===== src/rtl/fib_arb_pkg.sv =====
// Shared types and constants for the fibonacci-engine arbiter.
package fib_arb_pkg;

    typedef enum logic [1:0] {
        IDLE  = 2'd0,
        ISSUE = 2'd1,
        BUSY  = 2'd2,
        RESP  = 2'd3
    } state_t;

    typedef logic [15:0] fib_word_t;

    // F(24) = 46368 is the largest fibonacci number that fits in 16 bits.
    localparam int FIB_MAX_N_16B = 24;

    function automatic int id_width(input int n);
        return (n > 1) ? $clog2(n) : 1;
    endfunction

endpackage


===== src/rtl/rr_picker.sv =====
// Combinational round-robin picker: first set request at or after ptr (mod NREQ),
// returned as a one-hot grant plus its binary index.
module rr_picker
    import fib_arb_pkg::*;
#(
    parameter int NREQ = 4,
    parameter int IDW  = id_width(NREQ)
) (
    input  logic [NREQ-1:0] req_i,
    input  logic [IDW-1:0]  ptr_i,
    output logic [NREQ-1:0] gnt_o,
    output logic [IDW-1:0]  id_o,
    output logic            any_o
);

    // One extra bit so ptr + offset can exceed NREQ before the wrap.
    logic [IDW:0]   sum;
    logic [IDW-1:0] idx;

    always_comb begin
        gnt_o = '0;
        id_o  = '0;
        any_o = 1'b0;
        sum   = '0;
        idx   = '0;
        for (int i = 0; i < NREQ; i++) begin
            sum = {1'b0, ptr_i} + (IDW+1)'(i);
            if (sum >= (IDW+1)'(NREQ)) begin
                sum = sum - (IDW+1)'(NREQ);
            end
            idx = sum[IDW-1:0];
            if (!any_o && req_i[idx]) begin
                any_o      = 1'b1;
                gnt_o[idx] = 1'b1;
                id_o       = idx;
            end
        end
    end

endmodule


===== src/rtl/fib_arbiter.sv =====
// Round-robin arbiter sharing one fibonacci engine among NREQ requesters, one job at a time.
// Define FIB_ARB_TIMEOUT_EN to add a BUSY-state watchdog of TIMEOUT_CYC cycles.
module fib_arbiter
    import fib_arb_pkg::*;
#(
    parameter int NREQ        = 4,
    parameter int MAX_N       = FIB_MAX_N_16B,
    parameter int TIMEOUT_CYC = 1024
) (
    input  logic                  clk,
    input  logic                  reset_n,
    input  logic [NREQ-1:0]       req_valid,
    input  logic [NREQ-1:0][15:0] req_n,
    output logic [NREQ-1:0]       req_ready,
    output logic [NREQ-1:0]       rsp_valid,
    output fib_word_t             rsp_data,
    output logic                  rsp_err,
    output fib_word_t             fib_din,
    output logic                  fib_start,
    input  fib_word_t             fib_dout,
    input  logic                  fib_done,
    output logic                  busy,
    output state_t                dbg_state
);

    // Handshake: a request is accepted on a rising edge where req_valid[i] & req_ready[i];
    // req_ready is one-hot and only ever high in IDLE. rsp_valid is a one-cycle strobe.

    localparam int IDW = id_width(NREQ);

    state_t          state_q, state_d;
    logic [IDW-1:0]  ptr_q, ptr_d;
    logic [IDW-1:0]  id_q, id_d;
    fib_word_t       n_q, n_d;
    fib_word_t       data_q, data_d;
    logic            err_q, err_d;

    logic [NREQ-1:0] pick_gnt;
    logic [IDW-1:0]  pick_id;
    logic            pick_any;
    fib_word_t       pick_n;
    logic            timeout;

    rr_picker #(
        .NREQ (NREQ),
        .IDW  (IDW)
    ) u_picker (
        .req_i (req_valid),
        .ptr_i (ptr_q),
        .gnt_o (pick_gnt),
        .id_o  (pick_id),
        .any_o (pick_any)
    );

    assign pick_n = req_n[pick_id];

`ifdef FIB_ARB_TIMEOUT_EN
    logic [15:0] cnt_q, cnt_d;

    assign cnt_d   = (state_q == BUSY) ? cnt_q + 16'd1 : 16'd0;
    assign timeout = (cnt_q == 16'(TIMEOUT_CYC - 1));

    always_ff @(posedge clk or negedge reset_n) begin
        if (!reset_n) begin
            cnt_q <= '0;
        end else begin
            cnt_q <= cnt_d;
        end
    end
`else
    logic unused_timeout_cfg;

    assign timeout            = 1'b0;
    assign unused_timeout_cfg = ^32'(TIMEOUT_CYC);
`endif

    always_comb begin
        state_d   = state_q;
        ptr_d     = ptr_q;
        id_d      = id_q;
        n_d       = n_q;
        data_d    = data_q;
        err_d     = err_q;
        req_ready = '0;
        rsp_valid = '0;
        rsp_data  = '0;
        rsp_err   = 1'b0;
        fib_din   = '0;
        fib_start = 1'b0;

        case (state_q)
            IDLE: begin
                if (pick_any) begin
                    // Gated by reset_n so a held request cannot show ready while in reset.
                    req_ready = pick_gnt & {NREQ{reset_n}};
                    id_d      = pick_id;
                    n_d       = pick_n;
                    data_d    = '0;
                    ptr_d     = (pick_id == IDW'(NREQ - 1)) ? '0 : pick_id + IDW'(1);
                    if (pick_n > fib_word_t'(MAX_N)) begin
                        err_d   = 1'b1;
                        state_d = RESP;
                    end else begin
                        err_d   = 1'b0;
                        state_d = ISSUE;
                    end
                end
            end
            ISSUE: begin
                // fib_done is not looked at here, masking a level left over from the last job.
                fib_start = 1'b1;
                fib_din   = n_q;
                state_d   = BUSY;
            end
            BUSY: begin
                fib_din = n_q;
                if (fib_done) begin
                    data_d  = fib_dout;
                    state_d = RESP;
                end else if (timeout) begin
                    data_d  = '0;
                    err_d   = 1'b1;
                    state_d = RESP;
                end
            end
            RESP: begin
                fib_din         = n_q;
                rsp_valid[id_q] = 1'b1;
                rsp_data        = data_q;
                rsp_err         = err_q;
                state_d         = IDLE;
            end
            default: begin
                state_d = IDLE;
            end
        endcase
    end

    always_ff @(posedge clk or negedge reset_n) begin
        if (!reset_n) begin
            state_q <= IDLE;
            ptr_q   <= '0;
            id_q    <= '0;
            n_q     <= '0;
            data_q  <= '0;
            err_q   <= 1'b0;
        end else begin
            state_q <= state_d;
            ptr_q   <= ptr_d;
            id_q    <= id_d;
            n_q     <= n_d;
            data_q  <= data_d;
            err_q   <= err_d;
        end
    end

    assign busy      = (state_q != IDLE);
    assign dbg_state = state_q;

endmodule

===== config.mk =====
export PLATFORM = asap7
export DESIGN_NAME = fib_arbiter
export DESIGN_NICKNAME = d
export VERILOG_FILES = /design/src/rtl/fib_arb_pkg.sv /design/src/rtl/rr_picker.sv /design/src/rtl/fib_arbiter.sv
export SDC_FILE = /design/constraint.sdc
export NUM_CORES = 1
export LEC_CHECK = 0
export BUFFER_PORTS_ARGS = -buffer_cell BUFx2_ASAP7_75t_R
export CORE_ASPECT_RATIO = 0.5
export CORE_MARGIN = 3
export CORE_UTILIZATION = 44
export CORNER = TC
export CTS_BUF_LIST = BUFx8_ASAP7_75t_R BUFx16f_ASAP7_75t_R
export DETAILED_ROUTE_END_ITERATION = 6
export PLACE_DENSITY = 0.87
export REMOVE_ABC_BUFFERS = 1
export SYNTH_ARGS = -nofsm -noshare
export SYNTH_HDL_FRONTEND = slang
export SYNTH_SLANG_ARGS = --single-unit

===== constraint.sdc =====
# times in ps, capacitances in fF
create_clock -name clk -period 350 [get_ports clk]
set_clock_uncertainty 10 [all_clocks]
set_input_delay 17.5 -clock clk [delete_from_list [all_inputs] [get_ports clk]]
set_output_delay 17.5 -clock clk [all_outputs]
set_load 2 [all_outputs]

==> impl_results.md, run 1 <==
- Worst VDD drop: between 4 and 5 mV
- Tcrit/Tclk final: 112.9%
- Cell Area, Synth: between 40 and 50 um^2
- Crit-path max FO: 23
- Post-synth ARST share: 100.0%
- Setup violators final: 2
- Setup crit end: dbg_state[1]$_DFFE_PN0P_
- Post-route cell area: a little under 60 um^2
- Largest net degree at the start of global routing: 29
- Number of global-route vias before repair: approximately 3,600
- WP data arrival: ~430 ps
- Hold WC Path Type: in -> async
- Area post-placement: roughly 54 um^2
- Setup TNS: -88.32 ps
- Fmax: ~2500 MHz
- Final hold slack: between 5 and 6 ps
- Crit end category: flip-flop
- Core ar.: between 80 and 90 um^2
- Syn_area_per_cell: about 0.13 um^2
- CTS Sinks: 39
- Iter 0 DRT Violations: 55
- Row cnt: 24
- Register bit count reported by yosys: 39
- Vias: 3,973
- Least-Margin Pin Slew: 113.3 ps
- Die Area: 251.9 um^2
- Drt first pass iters: 4
- Clock Latency Late Sink: 49 ps
- Overall power: 1084 uW
- Area grow syn2layout: 41.15%
- Placed cells: ~540
- CTS tree: built
- Worst reg2reg setup slack: -45 ps
- DP Wirelength: 1096 um
- Leakage power total: between 0.04 and 0.05 uW
- GP Congestion: 0.5657
- Slew Viols, Final: 0
- Final hold vios: 0
- Max Cap Viol: 0
- Status: finished with violations
- Post-synth cell types: 27
- CTS resizes: 0
- CTS root buf: BUFx8
- Sequential area share after synthesis: a little over a third
- Residual DRC: 0
- Pwr dens: approximately 19,000 mW/mm^2
- Starting Density: a little under half
- Overall routed net length: 1362 um
- Fin crit period: approximately 400 ps
- H-tree depth: 2
- Yosys Warn Count: 1
- Global Route Usage Sum: ~6.4%
- Final setup margin: -45.31 ps
- Die extent in y: around 13 um
- Endpoint of the worst-slack reg-to-reg timing path: dbg_state[1]$_DFFE_PN0P_
- First-pass GRT wire length: 2019 um
- CP startpoint: ptr_q[1]$_DFFE_PN0P_
- Fin cells: between 500 and 600
- Clock Path Buffers: 2
- Routed wire per std cell: around 2.4 um
- I/O Buffers: roughly 130
- Rel. slew slack: 64.59%
- GR Overflow Total: 0
- Ports: roughly 130
- Die width: 19.64 um
- Failing checks: negative setup slack
- Final Net Count: ~620
- Setup Crit Path Kind: reg -> reg
- CTS buffer count: 5
- Average vias per placed instance: 6.862
- Synth Instances: 318
- RR Startpoint: ptr_q[1]$_DFFE_PN0P_
- Share of cells above drive strength 1: 48.59%
- ANT cells: 0
- Depth of the most critical reg-to-reg path: 9
- Startpoint class of the critical path: flip-flop
- Reg clk slew, reported paths: 17 ps
- CP Data Required Time: about 380 ps
- RSZ-0062 raised after global routing: yes
- Antenna Nets Post-Route: 0
- Dominant synthesized flop cell: DFFASRHQNx1
==> Yosys cell counts (3+ instances only) <==
library cell | number | area [um^2]
NAND2x1 | 4 | 0.3499
OA211x2 | 6 | 0.6998
AO21x1 | 23 | 2.012
DFFASRHQNx1 | 39 | 14.78
OR4x1 | 18 | 1.837
OR3x1 | 7 | 0.6124
INVx1 | 15 | 0.6561
AND4x1 | 5 | 0.5103
BUFx2 | 21 | 1.531
OA31x2 | 4 | 0.8748
OA21x2 | 27 | 2.756
NOR2x1 | 45 | 3.937
AND2x2 | 15 | 1.312
OAI21x1 | 16 | 1.866
BUFx6f | 3 | 0.4374
AND3x1 | 59 | 5.161
==> flip-flops by register name, indices dropped and copies added (netlist names) <==
| register | flops |
|---|---|
| data_q | 16 |
| dbg_state | 2 |
| err_q | 1 |
| id_q | 2 |
| n_q | 16 |
| ptr_q | 2 |
==> per-layer routing <==
layer  track usage (%)  up-vias  wire [um]
M7                   0        -          0
M6                   0        0          0
M5               4.788        0        183
M4               3.321      132        187
M3               12.19      360        602
M2               11.06     1974        388
M1                   -     1507          -
==> worst min-delay path by stage <==
stage	startpoint	endpoint	slack, ps	cells after the start
floorplan	reset_n	data_q[0]$_DFFE_PN0P_	-14	0
global placement	reset_n	dbg_state[0]$_DFFE_PN0P_	30	1
detailed placement	reset_n	dbg_state[0]$_DFFE_PN0P_	30	1
CTS	reset_n	data_q[5]$_DFFE_PN0P_	6	3
global route	reset_n	data_q[4]$_DFFE_PN0P_	7	3
finish	reset_n	data_q[5]$_DFFE_PN0P_	6	3
==> kinds of logic after synthesis <==
group / synth area share (%)
compound gates: 22.18
xor+xnor: 0.3916
buf+inv: 7.262
flops: 36.10
other cells: 0.1068
simple gates: 33.96
==> cell type report <==
| cell class | instances | area (um^2) |
|---|---|---|
| Fill cell | 458 | 30.37 |
| Multi-Input combinational cell | 237 | 23.15 |
| Timing Repair Buffer | 193 | 15.00 |
| Sequential cell | 39 | 14.78 |
| Tie cell | 39 | 1.706 |
| Tap cell | 48 | 1.400 |
| Clock buffer | 5 | 0.8748 |
| Inverter | 15 | 0.6561 |
| Clock inverter | 3 | 0.2333 |
==> placed cells by master, fill, tap and decap left out <==
cell and count:
OR4x1 18, OA211x2 6, XNOR2x2 1, AO21x1 23
OA21x2 27, BUFx3 19, AO22x2 1, DFFASRHQNx1 39
AND3x1 59, OR3x2 1, BUFx2 165, AO211x2 1
BUFx8 5, OAI21x1 16, OR3x1 7, OA31x2 4
AND2x2 15, AND4x1 5, OAI22x1 1, NOR2x1 45
INVx3 1, AOI221x1 1, AO221x1 1, INVx1 15
TIEHIx1 39, INVx5 1, NAND2x1 4, INVx2 1
BUFx6f 9, OR2x2 1
==> critical path, stage by stage (launching register included) <==
cell and delay, ps:
DFFASRHQNx1 79, AND2x2 33, AO21x1 24, AO221x1 37, BUFx6f 27, AND3x1 22
OR4x1 42, OR4x1 39, OR4x1 43, AO22x2 29
==> power breakdown <==
group | internal (uW) | total (uW) | switching, uW
registers | 230 | 288 | 58.2
logic | 348 | 693 | 345
clock network | 52.4 | 102 | 49.8
total | 630 | 1080 | 453
==> metrics by stage <==
| step | util (%) | setup slack [ps] |
|---|---|---|
| finish | 65.56 | -45.31 |
| global placement | 61.39 | -42.79 |
| global route | 65.56 | -51.66 |
| detailed placement | 61.39 | -48.86 |
| floorplan | - | -109.1 |
| CTS | 65.56 | -46.73 |
==> repair_timing <==
action                                  in CTS  in global routing
endpoints found under the hold margin       37                  0
setup buffers                                1                  0
pin swaps                                    2                 11
endpoints found under the setup margin       2                  2
hold buffers                                34                  0
(Power assumes the default switching activity.)
==> run 2, diff against run 1 <==
Settings changed: MAX_ROUTING_LAYER from default to M5, PLACE_DENSITY 0.87 to 0.84.
Clock period 350 ps to 450 ps, I/O delays scaled along.
==> run 2 against run 1 <==
Against the previous run: the flow now finishes without violations; die area unchanged; register-to-register slack better by 60 ps; sequential power down 22%; combinational power down 27%; critical path type unchanged; power down 25%; first-iteration DRC count up 85%.
==> impl_results.md, run 2 (same netlist as run 1, synthesis figures left out) <==
- Crit-path max FO: 22
- First-pass GRT wire length: about 1900 um
- CTS tree: built
- Routed wire per std cell: between 2 and 2.5 um
- Setup Crit Path Kind: reg -> reg
- CTS Sinks: 39
- Fmax: 2299 MHz
- Logic pwr share: 62.4%
- Reg clk slew, reported paths: 16 ps
- CP cell instances: AND2x2 > OR3x2 > OR3x1 > BUFx3 > AND3x1 > OR4x1 > OR4x1 > OR4x1 > AO22x2
- ANT cells: 0
- Fin cells: around 540
- CTS root buf: BUFx8
- GR Overflow Total: 0
- Top flop regs: data_q: 16 flops, n_q: 16 flops
- Average vias per placed instance: ~6.9
- Clock Latency Late Sink: approximately 48 ps
- Area grow syn2layout: 33.25%
- Least-Margin Pin Slew: between 150 and 200 ps
- Startpoint class of the critical path: flip-flop
- WP data arrival: 469 ps
- CTS buffer count: 5
- Vias: 3,734
- Row cnt: 24
- Most used cell, CP: OR4x1
- Die Area: ~250 um^2
- M3 Routed Length: between 600 and 700 um
- Number of global-route vias before repair: between 3,000 and 4,000
- Rel. slew slack: ~52%
- Clk pwr share: slightly below 10%
- RR Startpoint: ptr_q[1]$_DFFE_PN0P_
- Pint: 466.6 uW
- Global Route Usage Sum: 7.944%
- Core ar.: a little under 90 um^2
- DP Wirelength: about 1100 um
- Most common cell after layout, fill and taps aside: BUFx2
- Post-route cell area: between 50 and 60 um^2
- Tcrit/Tclk final: a little over nine tenths
- DRT M2 WL: 388 um
- Worst Path Buf+Inv: 1
- Fin crit period: ~440 ps
- Area occupied by multi-input gates: roughly 23 um^2
- Slowest CP cell: DFFASRHQNx1
- Hold WC Path Type: in -> reg
- RSZ-0062 raised after global routing: no
- Die width: 19.64 um
- Register area: approximately 15 um^2
- Residual DRC: 0
- Most frequent cells in the layout: BUFx2, AND3x1, NOR2x1
- Placed cells: between 500 and 600
- Pwr dens: around 15,000 mW/mm^2
- Max Cap Viol: 0
- Hold path cells: 3
- Final hold vios: 0
- Worst VDD drop: roughly 3.2 mV
- Crit end category: flip-flop
- H-tree depth: 2
- Sw frac: a little over two fifths
- Sequential share of power: between 20% and 30%
- Share of cells above drive strength 1: between 40% and 50%
- I/O Buffers: approximately 130
- FILL cells: approximately 520
- Area post-placement: between 50 and 60 um^2
- CP delay by family, top: simple AND/OR/NAND/NOR gates
- Antenna Nets Post-Route: 0
- Sw Pwr: 343.5 uW
- Hold EP: data_q[6]$_DFFE_PN0P_
- Endpoint of the worst-slack reg-to-reg timing path: dbg_state[1]$_DFFE_PN0P_
- Iter 0 DRT Violations: slightly above 100
- Final hold slack: 3.216 ps
- Worst Hold Launch: fib_dout[6]
- Util after Layout: 61.89%
- Ports: ~130
- Depth of the most critical reg-to-reg path: 9
- Drt first pass iters: 3
- WL M4: roughly 160 um
- Post-CTS Setup Bufs: 0
- Status: finished, final reports clean
- Largest net degree at the start of global routing: 35
- Die extent in y: ~13 um
- Overall routed net length: 1309 um
- Clock Path Buffers: 2
- Leakage power total: 0.03995 uW
- Slew Viols, Final: 0
- Crit-path max cell delay: around 87 ps
- GP Congestion: roughly 0.57
- Setup violators final: 0
- Worst reg2reg setup slack: about 15 ps
- Starting Density: 46.44%
- Final Net Count: between 500 and 600
- CP Data Required Time: between 400 and 500 ps
run 2: layout make-up:
| class | instances | area share [%] |
|---|---|---|
| inverters | 15 | 1.202 |
| flip-flops and latches | 39 | 27.09 |
| repair buffers | 158 | 21.56 |
| clock buffers | 5 | 1.603 |
| tie cells | 39 | 3.126 |
| multi-input cells | 237 | 42.43 |
| well taps | 48 | 2.565 |
| clock inverters | 3 | 0.4275 |
run 2: tightest hold or removal path: stages:
cell and delay (ps):
BUFx2 15, BUFx2 17, OA21x2 22
run 2: how the worst max path moves through the flow:
stage / cells past startpoint / end / slack [ps] / from
after floorplan: 8 / dbg_state[1]$_DFFE_PN0P_ / -9 / ptr_q[1]$_DFFE_PN0P_
after global placement: 9 / dbg_state[1]$_DFFE_PN0P_ / 23 / ptr_q[1]$_DFFE_PN0P_
after detailed placement: 9 / dbg_state[1]$_DFFE_PN0P_ / 18 / ptr_q[1]$_DFFE_PN0P_
after CTS: 9 / dbg_state[1]$_DFFE_PN0P_ / 17 / ptr_q[1]$_DFFE_PN0P_
after global routing: 9 / dbg_state[1]$_DFFE_PN0P_ / 7 / ptr_q[1]$_DFFE_PN0P_
final: 9 / dbg_state[1]$_DFFE_PN0P_ / 15 / ptr_q[1]$_DFFE_PN0P_
run 2: metal layers:
metal	GRT usage, %	vias up	part of all wire, %
M2	10.56	1917	30
M4	3.336	113	12
M3	12.18	267	46
M6	-	0	0
M7	-	-	0
M1	-	1437	-
M5	3.952	0	12
run 2: power by group through the flow:
stage,sequential (uW),combinational [uW],clock [uW]
3_5_place_dp,228,505,0
6_report,226,505,78.9
2_1_floorplan,225,374,0
3_3_place_gp,227,502,0
5_1_grt,229,532,83.3
4_1_cts,226,509,80.5
run 2: timing repair:
item	CTS	global route
hold buffers	18	0
gates resized for setup	0	0
hold endpoints to repair	35	0
setup endpoints to repair	0	0
run 2: through the flow:
stage / setup TNS (ps) / total power (uW) / setup WS, ps
after global routing: 0 / 844.0 / 7.404
after CTS: 0 / 815.1 / 17.36
after global placement: 0 / 728.7 / 22.64
final: 0 / 810.1 / 14.95
after floorplan: -16.61 / 598.9 / -9.132
after detailed placement: 0 / 733.3 / 18.05
==> run 3, diff against run 2 <==
Settings changed: SETUP_SLACK_MARGIN from default to 15.0.
==> run 3 against run 2 <==
Against the previous run: setup slack improved by 11 ps; critical path type unchanged; critical path depth did not move; worst hold slack barely moved; first-iteration DRC count fell by 2.9%; flip-flop and latch count did not move; final area rose by 0.32%.
==> impl_results.md, run 3 (same netlist as run 1, synthesis figures left out) <==
- Largest net degree at the start of global routing: 35
- Pwr dens: 14,860 mW/mm^2
- RSZ-0062 raised after global routing: no
- Clock Path Buffers: 2
- Crit end category: flip-flop
- Startpoint class of the critical path: flip-flop
- Setup violators final: 0
- Crit-path max cell delay: between 70 and 80 ps
- Die extent in y: approximately 13 um
- Antenna Nets Post-Route: 0
- Slowest CP cell: DFFASRHQNx1
- Worst Hold Launch: fib_dout[6]
- Core ar.: 88.18 um^2
- First-pass GRT wire length: about 1900 um
- GR Overflow Total: 0
- CP startpoint: ptr_q[1]$_DFFE_PN0P_
- Rel. slew slack: about 52%
- Final setup margin: roughly 26 ps
- Routed wire per std cell: between 2 and 2.5 um
- CTS root buf: BUFx8
- Reg clk slew, reported paths: 16 ps
- Endpoint of the worst-slack reg-to-reg timing path: dbg_state[1]$_DFFE_PN0P_
- Row cnt: 24
- Final hold vios: 0
- GP Congestion: 0.5706
- Max Cap Viol: 0
- CTS Sinks: 39
- Most used cell, CP: OR4x1
- WP data arrival: between 400 and 500 ps
- CTS buffer count: 5
- Setup Crit Path Kind: reg -> reg
- Share of cells above drive strength 1: 45.18%
- Area post-placement: between 50 and 60 um^2
- Hold path cells: 3
- Ports: about 130
- CP delay by family, top: simple AND/OR/NAND/NOR gates
- Number of global-route vias before repair: 3,421
- H-tree depth: 2
- Top flop regs: data_q: 16 flops, n_q: 16 flops
- RR Startpoint: ptr_q[1]$_DFFE_PN0P_
- Starting Density: a little under half
- Area occupied by multi-input gates: 23.15 um^2
- Residual DRC: 0
- Hold EP: data_q[6]$_DFFE_PN0P_
- CP cell instances: AND2x2 > OR3x2 > OR3x1 > BUFx3 > AND3x1 > OR4x1 > OR4x1 > OR4x1 > AO22x2
- Post-route cell area: 54.75 um^2
- Fmax: between 2000 and 2500 MHz
- Overall routed net length: ~1300 um
- Depth of the most critical reg-to-reg path: 9
- Die width: approximately 20 um
- Final Net Count: around 580
- Worst VDD drop: 3.173 mV
- Least-Margin Pin Slew: 152.7 ps
- Tcrit/Tclk final: between 90 and 100%
- Leakage power total: approximately 0.04 uW
- Register area: between 10 and 15 um^2
- Most frequent cells in the layout: BUFx2, AND3x1, NOR2x1
- Hold WC Path Type: in -> reg
- Clock Latency Late Sink: between 40 and 50 ps
- Drt first pass iters: 3
- ANT cells: 0
- Area grow syn2layout: 33.68%
- Slew Viols, Final: 0
- Vias: 3,743
- Most common cell after layout, fill and taps aside: BUFx2
- CP Data Required Time: 484 ps
- Average vias per placed instance: ~6.9
- CTS resizes: 0
- Global Route Usage Sum: 7.944%
- Worst reg2reg setup slack: roughly 26 ps
- DP Wirelength: about 1100 um
- Crit-path max FO: 22
- CTS tree: built
- Iter 0 DRT Violations: slightly below 100
- Pre-CTS setup slack: about 18 ps
- FILL cells: 516
- I/O Buffers: around 130
- Fin crit period: 423.6 ps
- WP depth: 9
- Status: finished, final reports clean
- Die Area: ~250 um^2
- Worst Path Buf+Inv: 1
[run 3: changes by cell type in the layout (fill, tap and decap cells not counted)]
cell	delta
BUFx3	+2
[run 3: layout make-up]
type	instances	area share, %
multi-input combinational	237	42.29
sequential	39	27.00
timing repair buffer	160	21.81
tie	39	3.116
tap	48	2.557
clock buffer	5	1.598
inverter	15	1.198
clock inverter	3	0.4261
[run 3: repair_timing]
action,CTS,global route
hold endpoints to repair,35,0
hold buffers,18,0
setup endpoints to repair,0,2
setup buffers,0,2
[run 3: worst max-delay path by stage]
| stage | endpoint |
|---|---|
| 4_1_cts | dbg_state[1]$_DFFE_PN0P_ |
| 6_report | dbg_state[1]$_DFFE_PN0P_ |
| 3_3_place_gp | dbg_state[1]$_DFFE_PN0P_ |
| 5_1_grt | dbg_state[1]$_DFFE_PN0P_ |
| 2_1_floorplan | dbg_state[1]$_DFFE_PN0P_ |
| 3_5_place_dp | dbg_state[1]$_DFFE_PN0P_ |
[run 3: per-stage QoR]
stage	hold WS, ps	util [%]	TNS [ps]	total power (uW)	cells
3_3_place_gp	32.93	59.14	0	728.7	518
2_1_floorplan	-8.663	-	-16.61	598.9	330
5_1_grt	1.987	62.09	0	848.1	546
4_1_cts	1.839	61.89	0	815.1	544
6_report	3.183	62.09	0	813.8	546
3_5_place_dp	33.90	59.14	0	733.3	518
[run 3: routing by layer]
layer  vias to the layer above  wire length [um]  GRT usage [%]
M7                           -                 0              -
M4                         113               168          3.336
M5                           0               156          3.952
M2                        1907               382          10.56
M6                           0                 0              -
M1                        1441                 -              -
M3                         282               602          12.18
[run 3: where the power goes]
group | internal, uW | switching (uW) | leakage (uW) | total, uW
combinational | 250 | 260 | 0.0317 | 510
sequential | 179 | 45.8 | 0.00699 | 225
clock | 40.6 | 38.3 | 0.00145 | 78.9
total | 470 | 344 | 0.0402 | 814
[run 3: worst reg2reg max path, stage delays in order (launching register included)]
cell         delay (ps)
DFFASRHQNx1          79
AND2x2               33
OR3x2                45
OR3x1                36
BUFx3                35
AND3x1               30
OR4x1                41
OR4x1                40
OR4x1                42
AO22x2               28
